==> src/rtl/phase_timer_pkg.sv <==
// -----------------------------------------------------------------------------
// phase_timer_pkg
//   Shared types and default constants for the phase_timer block.
//   - state_t     : control FSM state (IDLE / RUN)
//   - ser_state_t : serial frame shifter state (SER_IDLE / SER_SHIFT)
//   - DIV_DEF     : default clk cycles per count tick
//   - CNT_W_DEF   : default width of the count and of each serial frame
// -----------------------------------------------------------------------------
package phase_timer_pkg;

  typedef enum logic {
    IDLE = 1'b0,
    RUN  = 1'b1
  } state_t;

  typedef enum logic {
    SER_IDLE  = 1'b0,
    SER_SHIFT = 1'b1
  } ser_state_t;

  localparam int DIV_DEF   = 60;
  localparam int CNT_W_DEF = 8;

endpackage : phase_timer_pkg

==> src/rtl/phase_timer_ser_shifter.sv <==
// -----------------------------------------------------------------------------
// ser_shifter
//   Emits a captured count value as a CNT_W-bit serial frame, LSB first.
//   The frame starts the cycle after the capture strobe is seen; a new
//   capture during an active frame restarts it from bit 0 with no gap in
//   ser_we. Outside a frame ser_we and ser_out are both 0.
//
// Ports
//   clk      in   clock, rising edge
//   rst_n    in   asynchronous active-low reset
//   capture  in   1-cycle strobe: value holds a freshly updated count
//   value    in   CNT_W  count value to serialise
//   ser_out  out  serial data bit, valid while ser_we=1
//   ser_we   out  frame strobe, high for CNT_W consecutive cycles
// -----------------------------------------------------------------------------
module ser_shifter
  import phase_timer_pkg::*;
#(
  parameter int CNT_W = CNT_W_DEF
) (
  input  logic             clk,
  input  logic             rst_n,
  input  logic             capture,
  input  logic [CNT_W-1:0] value,
  output logic             ser_out,
  output logic             ser_we
);

  // Bit counter must be able to hold CNT_W itself (the "frame finished" mark).
  localparam int BIT_W = $clog2(CNT_W + 1);
  localparam logic [BIT_W-1:0] LAST_BIT = BIT_W'(CNT_W);

  ser_state_t       state_q, state_d;
  logic [CNT_W-1:0] shreg_q, shreg_d;
  logic [BIT_W-1:0] bit_q, bit_d;
  logic             out_d, we_d;

  // NOTE: every signal assigned in an always_comb gets a default first, so
  // no path leaves it unassigned and no latch is inferred.
  always_comb begin
    state_d = state_q;
    shreg_d = shreg_q;
    bit_d   = bit_q;
    out_d   = 1'b0;
    we_d    = 1'b0;

    if (capture) begin
      // Fresh value always wins: bit 0 goes out on the next cycle, and any
      // frame in progress is simply abandoned.
      state_d = SER_SHIFT;
      we_d    = 1'b1;
      out_d   = value[0];
      shreg_d = value >> 1;
      bit_d   = BIT_W'(1);
    end else begin
      unique case (state_q)
        SER_SHIFT: begin
          if (bit_q == LAST_BIT) begin
            state_d = SER_IDLE;
            shreg_d = '0;
            bit_d   = '0;
          end else begin
            we_d    = 1'b1;
            out_d   = shreg_q[0];
            shreg_d = shreg_q >> 1;
            bit_d   = bit_q + BIT_W'(1);
          end
        end
        default: begin
          // SER_IDLE: outputs stay at their 0 defaults.
        end
      endcase
    end
  end

  always_ff @(posedge clk or negedge rst_n) begin
    if (!rst_n) begin
      state_q <= SER_IDLE;
    end else begin
      state_q <= state_d;
    end
  end

  // NOTE: sequential state uses non-blocking assignments so every register
  // samples pre-edge values regardless of statement order.
  always_ff @(posedge clk or negedge rst_n) begin
    if (!rst_n) begin
      shreg_q <= '0;
      bit_q   <= '0;
      ser_out <= 1'b0;
      ser_we  <= 1'b0;
    end else begin
      shreg_q <= shreg_d;
      bit_q   <= bit_d;
      ser_out <= out_d;
      ser_we  <= we_d;
    end
  end

endmodule : ser_shifter

==> src/rtl/phase_timer.sv <==
// -----------------------------------------------------------------------------
// phase_timer
//   Tick-based down-counter. A clock divider produces one tick every DIV
//   running cycles; each tick decrements the count. On expiry the timer
//   either stops (RELOAD=0) or restarts from the last loaded duration
//   (RELOAD=1). Every count update is also sent out as a serial frame.
//
// Ports
//   clk        in   clock, rising edge
//   rst_n      in   asynchronous active-low reset
//   load       in   1-cycle request: load dur and start counting
//   dur        in   CNT_W  duration in ticks, sampled with load
//   pause      in   level: freezes divider, count and state while high
//   tick       out  1-cycle pulse when the divider wraps while running
//   remaining  out  CNT_W  current count (registered)
//   done       out  1-cycle pulse on expiry (or load of a zero duration)
//   busy       out  high while in RUN
//   ser_out    out  serial count data, LSB first, valid while ser_we=1
//   ser_we     out  frame strobe, CNT_W cycles per frame
// -----------------------------------------------------------------------------
module phase_timer
  import phase_timer_pkg::*;
#(
  parameter int DIV    = DIV_DEF,
  parameter int CNT_W  = CNT_W_DEF,
  parameter int RELOAD = 0
) (
  input  logic             clk,
  input  logic             rst_n,
  input  logic             load,
  input  logic [CNT_W-1:0] dur,
  input  logic             pause,
  output logic             tick,
  output logic [CNT_W-1:0] remaining,
  output logic             done,
  output logic             busy,
  output logic             ser_out,
  output logic             ser_we
);

  localparam int               DIV_W       = (DIV > 1) ? $clog2(DIV) : 1;
  localparam logic [DIV_W-1:0] DIV_LAST    = DIV_W'(DIV - 1);
  localparam logic [CNT_W-1:0] CNT_ONE     = CNT_W'(1);
  localparam bit               AUTO_RELOAD = (RELOAD != 0);

  state_t           state_q, state_d;
  logic [DIV_W-1:0] div_q, div_d;
  logic [CNT_W-1:0] rem_q, rem_d;
  logic [CNT_W-1:0] reload_q, reload_d;
  logic             tick_q, tick_d;
  logic             done_q, done_d;
  logic             cap_q, cap_d;
  logic             running;
  logic             wrap;

  assign running = (state_q == RUN) && !pause;
  assign wrap    = running && (div_q == DIV_LAST);

  // Next-state / next-datapath logic. load has absolute priority: on a load
  // edge the divider restarts and no tick, decrement or expiry happens.
  always_comb begin
    state_d  = state_q;
    div_d    = div_q;
    rem_d    = rem_q;
    reload_d = reload_q;
    tick_d   = 1'b0;
    done_d   = 1'b0;
    cap_d    = 1'b0;

    if (load) begin
      cap_d = 1'b1;
      div_d = '0;
      if (dur != '0) begin
        rem_d    = dur;
        reload_d = dur;
        state_d  = RUN;
      end else begin
        // A zero duration expires immediately.
        rem_d   = '0;
        state_d = IDLE;
        done_d  = 1'b1;
      end
    end else if (running) begin
      if (wrap) begin
        div_d  = '0;
        tick_d = 1'b1;
        cap_d  = 1'b1;
        if (rem_q > CNT_ONE) begin
          rem_d = rem_q - CNT_ONE;
        end else if (AUTO_RELOAD) begin
          rem_d  = reload_q;
          done_d = 1'b1;
        end else begin
          // Expiry lands on 0 and never goes below it.
          rem_d   = '0;
          state_d = IDLE;
          done_d  = 1'b1;
        end
      end else begin
        div_d = div_q + DIV_W'(1);
      end
    end
  end

  always_ff @(posedge clk or negedge rst_n) begin
    if (!rst_n) begin
      state_q <= IDLE;
    end else begin
      state_q <= state_d;
    end
  end

  always_ff @(posedge clk or negedge rst_n) begin
    if (!rst_n) begin
      div_q    <= '0;
      rem_q    <= '0;
      reload_q <= '0;
      tick_q   <= 1'b0;
      done_q   <= 1'b0;
      cap_q    <= 1'b0;
    end else begin
      div_q    <= div_d;
      rem_q    <= rem_d;
      reload_q <= reload_d;
      tick_q   <= tick_d;
      done_q   <= done_d;
      cap_q    <= cap_d;
    end
  end

  assign tick      = tick_q;
  assign done      = done_q;
  assign remaining = rem_q;
  assign busy      = (state_q == RUN);

  // cap_q is high for the one cycle in which rem_q holds the freshly
  // updated count, so the shifter can read remaining directly.
  ser_shifter #(
    .CNT_W (CNT_W)
  ) u_ser_shifter (
    .clk     (clk),
    .rst_n   (rst_n),
    .capture (cap_q),
    .value   (rem_q),
    .ser_out (ser_out),
    .ser_we  (ser_we)
  );

endmodule : phase_timer

==> config.mk <==
export PLATFORM = asap7
export DESIGN_NAME = phase_timer
export DESIGN_NICKNAME = d
export VERILOG_FILES = /design/src/rtl/phase_timer_pkg.sv /design/src/rtl/phase_timer_ser_shifter.sv /design/src/rtl/phase_timer.sv
export SDC_FILE = /design/constraint.sdc
export NUM_CORES = 1
export LEC_CHECK = 0
export BUFFER_PORTS_ARGS = -buffer_cell BUFx2_ASAP7_75t_R
export CAP_MARGIN = 20
export CORE_ASPECT_RATIO = 0.6
export CORE_MARGIN = 2.5
export CORE_UTILIZATION = 62
export CORNER = WC
export DETAILED_ROUTE_END_ITERATION = 7
export PLACE_DENSITY = 0.95
export SLEW_MARGIN = 20
export SYNTH_ARGS = -nofsm -noshare
export SYNTH_HDL_FRONTEND = slang
export SYNTH_SLANG_ARGS = --single-unit
==> constraint.sdc <==
# times in ps, capacitances in fF
create_clock -name clk -period 510 [get_ports clk]
set_input_delay 102 -clock clk [delete_from_list [all_inputs] [get_ports clk]]
set_output_delay 102 -clock clk [all_outputs]
set_load 5 [all_outputs]
=== Word-level counts from Yosys, hierarchy flattened ===
Cells that the tools add are included.

* Add/subtract/negate cells: 3
* $lt $le $gt $ge: 1
* Eq/ne operators: 3
* Muxes and demuxes: 34
* Reduce and logical (&&, ||, !) cells: 9

{| class="wikitable"
|+ Operators with widths
! operator !! number
|-
| two-way mux 8 bit || 7
|-
| two-way mux 1 bit || 20
|-
| two-way mux 6 bit || 3
|-
| two-way mux 4 bit || 3
|-
| greater-than comparator 8 x 1 -> 1 bit, second input constant || 1
|-
| nonzero test 8 bit || 1
|-
| subtractor 8 x 1 -> 8 bit, second input constant || 1
|-
| two-way mux 7 bit || 1
|-
| adder 6 x 1 -> 6 bit, second input constant || 1
|-
| equality test 6 bit, second input constant || 1
|-
| nonzero test 2 bit || 3
|-
| adder 4 x 1 -> 4 bit, second input constant || 1
|-
| equality test 4 bit, second input constant || 1
|-
| AND reduction 3 bit || 1
|-
| logical AND 1 bit || 2
|-
| != test 2 bit, second input constant || 1
|-
| AND reduction 2 bit || 1
|-
| zero test 1 bit || 1
|}

* Flip-flop bits (word level): 32
* Word-level logic and storage cells: 60

=== Logic depth before layout (Yosys ltp) ===
* Depth in word-level cells: 6
* Mapped depth: 6

=== By module ===
From an unflattened synthesis, not the netlist that was laid out.

* Cell total of the unflattened synthesis: 185
* Area total of the unflattened synthesis: 26.419 µm²

{| class="wikitable"
|+ Modules (own cells, without submodules)
! module !! times used !! cells each !! area an instance (µm²) !! seq. area each (µm²)
|-
| phase_timer || 1 || 112 || 16.082 || 6.823
|-
| ser_shifter || 1 || 73 || 10.337 || 4.928
|}

=== Worst setup path after synthesis ===
No wires, ideal clock.

* Path type: reg2reg
* From: register state_q, in the netlist busy
* To: register rem_q[0], in the netlist remaining[0]
* Arrival: 317.7 ps
* Setup slack: 156.8 ps
* Stages on the path, launching flop included: 6
* Cells stage by stage: DFFASRHQNx1 NOR2x2 AND5x2 BUFx6f AND3x1 AO221x2

* Cells in the longest elaborated chain, start to end: 4
* Elaborated cells between the ends (all ways): 5
* Those cells by class: reduce/logical (5)

{| class="wikitable"
|+ Ends and longest elaborated chain
! item !! RTL line !! source
|-
| start, declared || phase_timer.sv:46 || <nowiki>state_t state_q, state_d;</nowiki>
|-
| start signal, assigned || phase_timer.sv:109 || <nowiki>state_q <= state_d;</nowiki>
|-
| logical AND 1 bit * || phase_timer.sv:56 || <nowiki>assign running = (state_q == RUN) && !pause;</nowiki>
|-
| logical AND 1 bit || phase_timer.sv:57 || <nowiki>assign wrap = running && (div_q == DIV_LAST);</nowiki>
|-
| nonzero test 2 bit (no source line) || - ||
|-
| AND reduction 2 bit (no source line) * || - ||
|-
| end signal, assigned || phase_timer.sv:123 || <nowiki>rem_q <= rem_d;</nowiki>
|-
| end, declared || phase_timer.sv:48 || <nowiki>logic [CNT_W-1:0] rem_q, rem_d;</nowiki>
|}

Every way passes the cells marked *; elsewhere a longest branch is shown, timed or not.
A chain may end at the register's enable or synchronous reset.

==> flow_metrics.tcl <==
set metrics [dict create \
    detail-route-antenna-nets 0 \
    cp.arrival_ps 332 \
    async_reset_ff_frac 1.00 \
    clock-root-buffer "BUFx2" \
    grt_max_degree 32 \
    postCtsSetupBuffers 0 \
    drive_gt1_frac 0.280 \
    grt_pass1_wl_um 832 \
    globalRouteOverflowTotal 0 \
    core_area_um2 37.2 \
    dieArea_um2 130 \
    syn_area_um2 24.7 \
    routed_wl_um 528 \
    ctsHoldBuffers 0 \
    crit_fanout 12 \
    portBuffers 24 \
    use_m3 0.0895 \
    setup_ws_ps 76.2 \
    ir_drop_uv 1200 \
    start_util 0.665 \
    period_minus_slack_ps 434 \
    cts.sinks 31 \
    min_to "remaining[7]" \
    final-hold-violation-count 0 \
    antenna_cells 0 \
    critical_path.top_delay_family "flip-flops" \
    die_h_um 9.89 \
    grtUsageTotal 0.0491 \
    status "completed" \
    hold_path_startpoint "dur[7]" \
    clock_path_buffers 2 \
    synthFlopType "DFFASRHQNx1" \
    postCtsResizedCells 0 \
    firstDrtPassIters 4 \
    setup_tns_ps 0 \
    cp.buffers_inverters 2 \
    reg2reg_depth 4 \
    synth_area_per_cell_um2 0.150 \
    grt_busiest_layer "M2" \
    area_growth_pct 15.8 \
    min_path_cells 2 \
    cp-start-kind "flop" \
    dp_hpwl_um 405 \
    grt_pass1_vias 1638 \
    power_density_nw_per_um2 3940 \
    cts_inserted_buffers 5 \
    cp_slowest_cell "DFFASRHQNx1" \
    max_cap_violations 0 \
    yosysUniqueCellTypes 30 \
    fp.dieW_um 13.2 \
    setup_viol 0 \
    required_ps 408 \
    htreeDepth 2 \
    timing.fmax_ghz 2.31 \
    r2r_setup_slack_ps 102 \
    tightest_slew_ps 209 \
    drc 0 \
    vias 1838 \
    ys_seq_elements 31 \
    slew_viol_final 0 \
    crit_chain "INVx1, BUFx2" \
    place.gp.congestion 0.580 \
    finalClockSkew_ps 7.99 \
    syn_inst 165 \
    clock_latency_ps 76 \
    maxSlewHeadroom 0.346 \
    dpl_worst_slack_ps 113 \
    power_leakage_nw 246 \
    period_share 0.851 \
    use_m4 0.0238 \
    endpoint_kind "output pin" \
    ys_seq_area_frac 0.475 \
    io_pins 25 \
    num_rows 17 \
    hold_path.class "in -> reg" \
    max_stage_delay_ps 156 \
    use_m2 0.112 \
    cts_tree "done" \
    r2r-start "busy" \
    worstSetupPathType "reg -> out" \
    ys_warn_count 1 \
    rr_endpoint "div_q[4]" \
    rsz0062_at_grt "no" \
    viasPerCell 7.29 \
    drt_iter0_drc 100 \
    finalNetCount 229 \
    clk_pin_slew_worst_paths_ps 42 \
    wl_per_cell_um 2.10 \
]
-- layer usage --
layer,share of wire,routed length (µm)
M7,0,0
M3,0.47,248
M5,0.030,16
M2,0.35,184
M4,0.15,79
M6,0,0
-- per-stage QoR --
stage	hold WS, ps	cell area (µm²)	total power, mW	std cells	util
finish	53.8	28.6	0.113	252	0.771
global route	50.2	28.6	0.116	252	0.771
CTS	52.4	28.6	0.112	252	0.771
detailed placement	102	27.9	0.0755	244	0.749
global placement	101	27.9	0.0746	244	0.749
floorplan	73.8	26.1	0.0693	195	-
-- flip-flops by register name, summed over array words and instances, names as in the netlist --
register / flops
busy: 1
div_q: 6
remaining: 8
tick: 1
cap_q: 1
u_ser_shifter.bit_q: 4
done: 1
u_ser_shifter.shreg_q: 7
u_ser_shifter.ser_out: 1
u_ser_shifter.state_q: 1
-- logic make-up after synthesis --
| family | synth area share |
|---|---|
| other cells | 0.00177 |
| buf+inv | 0.0854 |
| simple gates | 0.207 |
| compound gates | 0.204 |
| xor+xnor | 0.0259 |
| flops | 0.475 |
-- power by group --
group          total (mW)  internal [mW]  switching (mW)
clock network      0.0382         0.0195          0.0186
logic              0.0245        0.00988          0.0145
registers          0.0501         0.0455         0.00462
total               0.113         0.0749          0.0377
-- Yosys cell counts (2+ instances only) --
cell type	number	area share
OAI21x1	5	0.024
AO221x1	11	0.065
AND3x1	16	0.057
OR3x1	5	0.018
NOR2x1	5	0.018
NAND2x1	4	0.014
XNOR2x2	3	0.019
OR4x1	2	0.0082
AOI211x1	5	0.035
AO21x1	8	0.028
BUFx6f	3	0.018
OR2x2	2	0.0071
AND2x2	12	0.042
OA21x2	2	0.0082
BUFx2	4	0.012
DFFASRHQNx1	31	0.47
OA211x2	6	0.028
AOI21x1	2	0.0094
AND4x1	2	0.0082
INVx1	27	0.048
-- cell type report --
cell class / count / area (µm²)
Tie cell: 31 / 1.36
Inverter: 27 / 1.18
Timing Repair Buffer: 24 / 1.75
Clock buffer: 8 / 0.787
Fill cell: 164 / 8.53
Multi-Input combinational cell: 97 / 10.8
Tap cell: 34 / 0.991
Sequential cell: 31 / 11.8
-- cells in the final DEF, fill, tap and decap left out, types with 2 or more instances in the layout --
master	n
BUFx8	2
INVx1	27
AOI211x1	5
XNOR2x2	3
AND3x1	16
OR3x1	5
OAI21x1	5
DFFASRHQNx1	31
OA211x2	6
NAND2x1	4
AO21x1	8
AO221x1	11
AND4x1	2
OA21x2	2
AND2x2	12
OR2x2	2
BUFx2	30
TIEHIx1	31
OR4x1	2
AOI21x1	2
NOR2x1	5
-- how the worst max path moves through the flow --
stage                         to  slack (ps)  cells after the start                   from
floorplan           remaining[0]         157                      5                   busy
global placement        div_q[4]         126                      5                  pause
detailed placement      div_q[4]         113                      5                  pause
CTS                       ser_we          77                      2  u_ser_shifter.state_q
global route              ser_we          63                      2  u_ser_shifter.state_q
finish                    ser_we          76                      2  u_ser_shifter.state_q
Power figures use the tool's default switching activity.
